===== config.mk =====
export PLATFORM = asap7
export DESIGN_NAME = muldiv_unit_flat
export DESIGN_NICKNAME = d
export VERILOG_FILES = /design/src/rtl/muldiv_unit_if.sv /design/src/rtl/muldiv_unit.sv /design/src/flat_wrapper.sv
export SDC_FILE = /design/constraint.sdc
export NUM_CORES = 2
export LEC_CHECK = 0
export ABC_AREA = 1
export BUFFER_PORTS_ARGS = -buffer_cell BUFx2_ASAP7_75t_R
export CORE_UTILIZATION = 58
export CORNER = BC
export DETAILED_ROUTE_END_ITERATION = 10
export PLACE_DENSITY_LB_ADDON = 0.05
export RECOVER_POWER = 25
export SLEW_MARGIN = 10
export SYNTH_ARGS = -nofsm -noshare
export SYNTH_HDL_FRONTEND = slang
export SYNTH_SLANG_ARGS = --single-unit

===== constraint.sdc =====
# times in ps, capacitances in fF
create_clock -name clk -period 430 [get_ports clk]
set_input_delay 21.5 -clock clk [delete_from_list [all_inputs] [get_ports clk]]
set_output_delay 21.5 -clock clk [all_outputs]
set_load 2 [all_outputs]

===== src/rtl/muldiv_unit_if.sv =====
`default_nettype none
// ============================================================================
// Module   : muldiv_unit_if
// Purpose  : Execute-stage <-> multiply/divide unit handshake bundle.
//            The execute stage (master) presents the op and operands and
//            watches stall/done. The unit (slave) returns the result.
// Revision : 1.0  initial release
// ============================================================================
interface muldiv_unit_if #(
  parameter int XLEN = 64
);
  logic            flushall;
  logic            valid;
  logic [2:0]      funct3;
  logic            word;
  logic [XLEN-1:0] a;
  logic [XLEN-1:0] b;
  logic [XLEN-1:0] result;
  logic            done;
  logic            stall;

  modport master (
    output flushall, valid, funct3, word, a, b,
    input  result, done, stall
  );

  modport slave (
    input  flushall, valid, funct3, word, a, b,
    output result, done, stall
  );
endinterface
`default_nettype wire


===== src/rtl/muldiv_unit.sv =====
`default_nettype none
// ============================================================================
// Module   : muldiv_unit
// Purpose  : Iterative RV64M multiply/divide unit. Radix-2 shift-add
//            multiply and restoring divide, one bit per cycle. Divide by
//            zero and signed overflow finish without iterating.
// Revision : 1.0  initial release
// ============================================================================
module muldiv_unit #(
  parameter int XLEN = 64
) (
  input  logic         clk,
  input  logic         reset,
  muldiv_unit_if.slave io_md
);

  localparam logic [6:0] c_cnt_dword = 7'd64;
  localparam logic [6:0] c_cnt_word  = 7'd32;

  typedef enum logic [1:0] {
    S_IDLE = 2'd0,
    S_BUSY = 2'd1,
    S_DONE = 2'd2
  } state_t;

  state_t r_state;
  state_t w_state_nxt;

  // Latched operation and iteration state
  logic [2:0]        r_funct3;
  logic              r_word;
  logic [6:0]        r_cnt;
  logic [2*XLEN-1:0] r_prod;
  logic [XLEN-1:0]   r_mcand;
  logic [XLEN-1:0]   r_quo;
  logic [XLEN-1:0]   r_rem;
  logic [XLEN-1:0]   r_dvsr;
  logic              r_neg;
  logic              r_neg_r;
  logic [XLEN-1:0]   r_result;

  // Accept-side decode
  logic              w_is_div;
  logic              w_div_signed;
  logic              w_a_signed;
  logic              w_b_signed;
  logic              w_a_neg;
  logic              w_b_neg;
  logic [XLEN-1:0]   w_a_sx;
  logic [XLEN-1:0]   w_b_sx;
  logic [XLEN-1:0]   w_a_zx;
  logic [XLEN-1:0]   w_b_zx;
  logic [XLEN-1:0]   w_opa;
  logic [XLEN-1:0]   w_opb;
  logic [XLEN-1:0]   w_abs_a;
  logic [XLEN-1:0]   w_abs_b;
  logic [XLEN-1:0]   w_dvd_res;
  logic              w_div0;
  logic              w_ovf;
  logic              w_special;
  logic [XLEN-1:0]   w_special_res;

  // Iteration and result formation
  logic [XLEN:0]     w_acc;
  logic [2*XLEN-1:0] w_prod_nxt;
  logic [2*XLEN-1:0] w_pfix;
  logic [XLEN:0]     w_shift;
  logic              w_qbit;
  logic [XLEN-1:0]   w_rem_nxt;
  logic [XLEN-1:0]   w_quo_nxt;
  logic [XLEN-1:0]   w_q_raw;
  logic [XLEN-1:0]   w_q;
  logic [XLEN-1:0]   w_r;
  logic [XLEN-1:0]   w_div_res;
  logic [XLEN-1:0]   w_mul_lo32;
  logic [XLEN-1:0]   w_final;
  logic              w_done;

  // Decode the incoming op: operand extension, magnitudes, special cases
  always_comb begin
    w_is_div     = io_md.funct3[2];
    w_div_signed = w_is_div & ~io_md.funct3[0];
    w_a_sx       = {{(XLEN-32){io_md.a[31]}}, io_md.a[31:0]};
    w_b_sx       = {{(XLEN-32){io_md.b[31]}}, io_md.b[31:0]};
    w_a_zx       = {{(XLEN-32){1'b0}}, io_md.a[31:0]};
    w_b_zx       = {{(XLEN-32){1'b0}}, io_md.b[31:0]};
    // mulw only needs the low product bits, so zero-extension is enough
    w_opa        = io_md.word ? (w_div_signed ? w_a_sx : w_a_zx) : io_md.a;
    w_opb        = io_md.word ? (w_div_signed ? w_b_sx : w_b_zx) : io_md.b;
    w_a_signed   = w_is_div ? w_div_signed
                            : (io_md.funct3 == 3'b001 || io_md.funct3 == 3'b010);
    w_b_signed   = w_is_div ? w_div_signed : (io_md.funct3 == 3'b001);
    w_a_neg      = w_a_signed & w_opa[XLEN-1];
    w_b_neg      = w_b_signed & w_opb[XLEN-1];
    w_abs_a      = w_a_neg ? -w_opa : w_opa;
    w_abs_b      = w_b_neg ? -w_opb : w_opb;
    // Dividend as it must appear in a result (W results sign-extend bit 31)
    w_dvd_res    = io_md.word ? w_a_sx : io_md.a;
    w_div0       = w_is_div & (io_md.word ? (io_md.b[31:0] == 32'd0)
                                          : (io_md.b == '0));
    w_ovf        = w_div_signed &
                   (io_md.word ? (io_md.a[31:0] == 32'h8000_0000 &&
                                  io_md.b[31:0] == 32'hFFFF_FFFF)
                               : (io_md.a == {1'b1, {(XLEN-1){1'b0}}} &&
                                  io_md.b == '1));
    w_special    = w_div0 | w_ovf;
    if (w_div0) begin
      w_special_res = io_md.funct3[1] ? w_dvd_res : '1;
    end else begin
      w_special_res = io_md.funct3[1] ? '0 : w_dvd_res;
    end
  end

  // One multiply / divide step plus the result that step would finish with
  always_comb begin
    w_acc      = r_prod[0] ? ({1'b0, r_prod[2*XLEN-1:XLEN]} + {1'b0, r_mcand})
                           : {1'b0, r_prod[2*XLEN-1:XLEN]};
    w_prod_nxt = {w_acc, r_prod[XLEN-1:1]};
    w_pfix     = r_neg ? -w_prod_nxt : w_prod_nxt;
    // After 32 steps the 32x32 product sits at [95:32]; its low word is [63:32]
    w_mul_lo32 = {{(XLEN-32){w_prod_nxt[63]}}, w_prod_nxt[63:32]};

    w_shift    = {r_rem, r_quo[XLEN-1]};
    w_qbit     = (w_shift >= {1'b0, r_dvsr});
    w_rem_nxt  = w_qbit ? XLEN'(w_shift - {1'b0, r_dvsr}) : w_shift[XLEN-1:0];
    w_quo_nxt  = {r_quo[XLEN-2:0], w_qbit};
    w_q_raw    = r_word ? {{(XLEN-32){1'b0}}, w_quo_nxt[31:0]} : w_quo_nxt;
    w_q        = r_neg ? -w_q_raw : w_q_raw;
    w_r        = r_neg_r ? -w_rem_nxt : w_rem_nxt;
    w_div_res  = r_funct3[1] ? w_r : w_q;

    if (r_funct3[2]) begin
      w_final = r_word ? {{(XLEN-32){w_div_res[31]}}, w_div_res[31:0]} : w_div_res;
    end else if (r_funct3[1:0] == 2'b00) begin
      w_final = r_word ? w_mul_lo32 : w_pfix[XLEN-1:0];
    end else begin
      w_final = w_pfix[2*XLEN-1:XLEN];
    end
  end

  // State register
  always_ff @(posedge clk) begin
    if (reset) begin
      r_state <= S_IDLE;
    end else begin
      r_state <= w_state_nxt;
    end
  end

  // Next-state logic; flush overrides every other transition
  always_comb begin
    w_state_nxt = r_state;
    case (r_state)
      S_IDLE: begin
        if (io_md.valid) begin
          w_state_nxt = w_special ? S_DONE : S_BUSY;
        end
      end
      S_BUSY: begin
        if (!io_md.valid) begin
          w_state_nxt = S_IDLE;
        end else if (r_cnt == 7'd1) begin
          w_state_nxt = S_DONE;
        end
      end
      S_DONE:  w_state_nxt = S_IDLE;
      default: w_state_nxt = S_IDLE;
    endcase
    if (io_md.flushall) begin
      w_state_nxt = S_IDLE;
    end
  end

  // Datapath: latch operands on accept, iterate while busy, capture result
  always_ff @(posedge clk) begin
    if (reset || io_md.flushall) begin
      r_funct3 <= '0;
      r_word   <= 1'b0;
      r_cnt    <= '0;
      r_prod   <= '0;
      r_mcand  <= '0;
      r_quo    <= '0;
      r_rem    <= '0;
      r_dvsr   <= '0;
      r_neg    <= 1'b0;
      r_neg_r  <= 1'b0;
      r_result <= '0;
    end else begin
      case (r_state)
        S_IDLE: begin
          if (io_md.valid) begin
            r_funct3 <= io_md.funct3;
            r_word   <= io_md.word;
            r_cnt    <= io_md.word ? c_cnt_word : c_cnt_dword;
            r_mcand  <= w_abs_a;
            r_prod   <= {{XLEN{1'b0}}, w_abs_b};
            r_dvsr   <= w_abs_b;
            // W dividends are pre-aligned so 32 steps consume all their bits
            r_quo    <= io_md.word ? {w_abs_a[31:0], {(XLEN-32){1'b0}}} : w_abs_a;
            r_rem    <= '0;
            r_neg    <= w_a_neg ^ w_b_neg;
            r_neg_r  <= w_a_neg;
            if (w_special) begin
              r_result <= w_special_res;
            end
          end
        end
        S_BUSY: begin
          if (io_md.valid) begin
            r_cnt <= r_cnt - 7'd1;
            if (r_funct3[2]) begin
              r_quo <= w_quo_nxt;
              r_rem <= w_rem_nxt;
            end else begin
              r_prod <= w_prod_nxt;
            end
            if (r_cnt == 7'd1) begin
              r_result <= w_final;
            end
          end
        end
        default: begin
        end
      endcase
    end
  end

  assign w_done       = (r_state == S_DONE);
  assign io_md.done   = w_done;
  assign io_md.result = r_result;
  assign io_md.stall  = io_md.valid & ~w_done;

endmodule
`default_nettype wire


===== src/flat_wrapper.sv =====
// flat-port wrapper written by rule: the top's interface ports become plain ports
module muldiv_unit_flat 
#(
  parameter int XLEN = 64
)
  (clk, reset, io_md_flushall, io_md_valid, io_md_funct3, io_md_word, io_md_a, io_md_b, io_md_result, io_md_done, io_md_stall);
  muldiv_unit_if #(.XLEN(XLEN)) io_md_i ();
  input  logic clk;
  input  logic reset;
  input wire logic [$bits(io_md_i.flushall)-1:0] io_md_flushall;
  input wire logic [$bits(io_md_i.valid)-1:0] io_md_valid;
  input wire logic [$bits(io_md_i.funct3)-1:0] io_md_funct3;
  input wire logic [$bits(io_md_i.word)-1:0] io_md_word;
  input wire logic [$bits(io_md_i.a)-1:0] io_md_a;
  input wire logic [$bits(io_md_i.b)-1:0] io_md_b;
  output wire logic [$bits(io_md_i.result)-1:0] io_md_result;
  output wire logic [$bits(io_md_i.done)-1:0] io_md_done;
  output wire logic [$bits(io_md_i.stall)-1:0] io_md_stall;
  assign io_md_i.flushall = io_md_flushall;
  assign io_md_i.valid = io_md_valid;
  assign io_md_i.funct3 = io_md_funct3;
  assign io_md_i.word = io_md_word;
  assign io_md_i.a = io_md_a;
  assign io_md_i.b = io_md_b;
  assign io_md_result = io_md_i.result;
  assign io_md_done = io_md_i.done;
  assign io_md_stall = io_md_i.stall;
  muldiv_unit #(.XLEN(XLEN)) u_core (.clk(clk), .reset(reset), .io_md(io_md_i));
endmodule

==> metrics.csv <==
metric,value,unit
status,"finished, violations left",
violations,negative setup slack,
ios,202,
worst_setup_path_start_kind,flip-flop,
floorplan.initialDensity,58.6,%
cp_data_required_time,499,ps
area_growth,16.5,%
cts_buffer_depth,3,
num_vias,74139,
worst-path-buf-inv,2,
die_h,39.0,µm
total_leakage_power,727,nW
syn_inst,7430,
cts-buffers-inserted,30,
final_common_cell,BUFx3,
grt_pass1_wl,39800,µm
clk_pin_slew_worst_paths,16,ps
final_nets,8736,
route.detailed.drc,0,
cts_sinks,463,
hold_path_class,primary input to flip-flop,
htreeDepth,1,
fp.dieW,39.0,µm
top_layer_used,M7,
end_kind,flip-flop,
cts_tree,built,
clock-root-buffer,BUFx8,
core_area,1360,µm²
synth_nets,7568,
ys_seq_area_share,17.0,%
wire_per_inst,3.19,µm
synth_area_per_cell,0.107,µm²
setup_slack,-39.6,ps
timing.fmax,2.13,GHz
crit_path_top_delay_cell,DFFHQNx1,
synth-main-ff-cell,DFFHQNx1,
portBuffers,201,
dieArea,1520,µm²
skew,15.8,ps
p_per_area,6790,nW/µm²
viasPerCell,8.27,
hpwl,23300,µm
synthArstFlopShare,0,%
grt_start_max_net_pins,109,
totalWireLength,28600,µm
rsz0062_at_grt,yes,
clkLatencyLatePin,92,ps
tightest_slew,292,ps
slew_violations,0,
cap_violations,0,
worstPathArrival,539,ps
dr.first_iter.drc_count,1547,
placed_cells,8578,
route.m3.wl,13200,µm
first_pass_iters,6,
track_usage,21.7,%
fin_crit,470,ps
final_cell_area,927,µm²
m2_length,9070,µm
synth_area,795,µm²
diodes,0,
final_layout_size_suffix_gt1_share,37.4,%
peakVddDrop,6.48,mV
place_congestion,0.700,
place_area,884,µm²
min_period_over_period,109,%
finalHoldViolCount,0,
grt_pass1_vias,62858,
ys_seq_elements,463,
finalSetupViolations,54,
instances_no_fill,8963,
crit_fanout,8,
critPathMaxStageDelay,48,ps
yosys_warnings,1,
worst-setup-path-type,flip-flop to flip-flop,
wl_m4,5210,µm
fp-row-count,136,
ant_nets,0,
final_cell_mix,"BUFx3 (966), INVx1 (918), AO21x1 (783)",
overflow,0,
cp_top_family,simple AND/OR/NAND/NOR gates,
slew_headroom,8.62,%
synth.distinct_cells,44,
## power breakdown
group	total, mW	internal (mW)	switching (mW)
Combinational	3.02	1.35	1.68
Sequential	1.73	1.68	0.0490
Clock	1.54	0.825	0.710
## cell families after synthesis
kind of cell,after synthesis,synth area share [%]
AO/OA/AOI/OAI,2440,32.9
XOR/XNOR,469,9.46
adder cells (fa/ha/maj),35,0.596
buffers and inverters,1334,8.91
flip-flops,463,17.0
AND/OR/NAND/NOR,2689,31.1
## cell type report
class / count / area (µm²)
Sequential cell: 463 / 135
Clock buffer: 44 / 12.0
Clock inverter: 12 / 1.66
Multi-Input combinational cell: 5633 / 594
Inverter: 954 / 42.4
Timing Repair Buffer: 1516 / 131
Tap cell: 341 / 9.94
Fill cell: 7895 / 432
## layer usage
| layer | GRT usage, % | vias up |
|---|---|---|
| M7 | 0.142 | - |
| M6 | 0.601 | 6 |
| M5 | 4.27 | 68 |
| M4 | 10.7 | 673 |
| M3 | 42.7 | 6516 |
| M2 | 47.8 | 39883 |
| M1 | - | 26993 |
## worst register-to-register path: cells and delay by family, from the launching register on
family                 cells  stage delay, ps
flip-flops                 1              48
XOR/XNOR                   1              30
AO/OA/AOI/OAI              6              75
AND/OR/NAND/NOR           17             254
buffers and inverters      2              41
## flip-flops by register name (all words and copies together) (netlist names)
register	flops
u_core.r_prod	128
u_core.io_md.result	64
u_core.r_dvsr	64
u_core.r_mcand	64
u_core.r_quo	64
u_core.r_rem	64
u_core.r_cnt	7
u_core.r_funct3	3
u_core.r_state	2
u_core.r_neg	1
u_core.r_neg_r	1
u_core.r_word	1
## timing repair
item | in CTS | in global routing
cloned | 3 | 1
setup buffers | 36 | 27
endpoints found under the hold margin | 225 | 1
pin swaps | 59 | 79
endpoints found under the setup margin | 54 | 55
hold buffers | 262 | 1
resized for setup | 55 | 41
## stage by stage
| stage | utilization, % | total power, mW | hold slack (ps) | setup slack (ps) | TNS [ps] |
|---|---|---|---|---|---|
| 2_1_floorplan | - | 3.83 | 25.9 | -31.5 | -866 |
| 3_3_place_gp | 65.1 | 4.58 | 41.1 | -29.7 | -851 |
| 3_5_place_dp | 65.1 | 4.59 | 41.3 | -33.3 | -1018 |
| 4_1_cts | 67.9 | 6.18 | 0.000187 | -26.6 | -874 |
| 5_1_grt | 68.2 | 6.38 | 1.94 | -49.2 | -1866 |
| 6_report | 68.2 | 6.29 | 3.93 | -39.6 | -1481 |
## cells in the mapped netlist, types with 36 or more instances
| cell | number | share of area [%] |
|---|---|---|
| AO21x1 | 789 | 8.7 |
| OAI21x1 | 414 | 6.1 |
| OA21x2 | 339 | 4.4 |
| BUFx2 | 348 | 3.2 |
| INVx1 | 947 | 5.2 |
| XNOR2x2 | 119 | 2.4 |
| AND2x2 | 575 | 6.3 |
| AND3x1 | 231 | 2.5 |
| AND5x1 | 36 | 0.53 |
| NOR2x1 | 781 | 8.6 |
| XOR2x2 | 347 | 7.0 |
| AO22x1 | 112 | 1.8 |
| NAND2x1 | 771 | 8.5 |
| DFFHQNx1 | 463 | 17 |
| NAND3x1 | 77 | 1.6 |
| OAI22x1 | 38 | 0.70 |
| AOI21x1 | 541 | 7.9 |
| AO32x1 | 142 | 2.1 |
| AND4x1 | 67 | 0.86 |
## path summary, 6_finish.rpt
path         cells after the start  slack, ps                       startpoint                              endpoint
max reg2reg                     26        -40     u_core.r_rem[7]$_SDFFE_PP0P_  u_core.io_md.result[58]$_SDFFE_PP0P_
max                             26        -40     u_core.r_rem[7]$_SDFFE_PP0P_  u_core.io_md.result[58]$_SDFFE_PP0P_
min reg2reg                      1         43  u_core.r_mcand[37]$_SDFFE_PP0P_       u_core.r_mcand[37]$_SDFFE_PP0P_
min                              5          4                      io_md_b[61]        u_core.r_prod[61]$_SDFFE_PP0P_
Note: power is estimated with default switching activity, not from simulation.
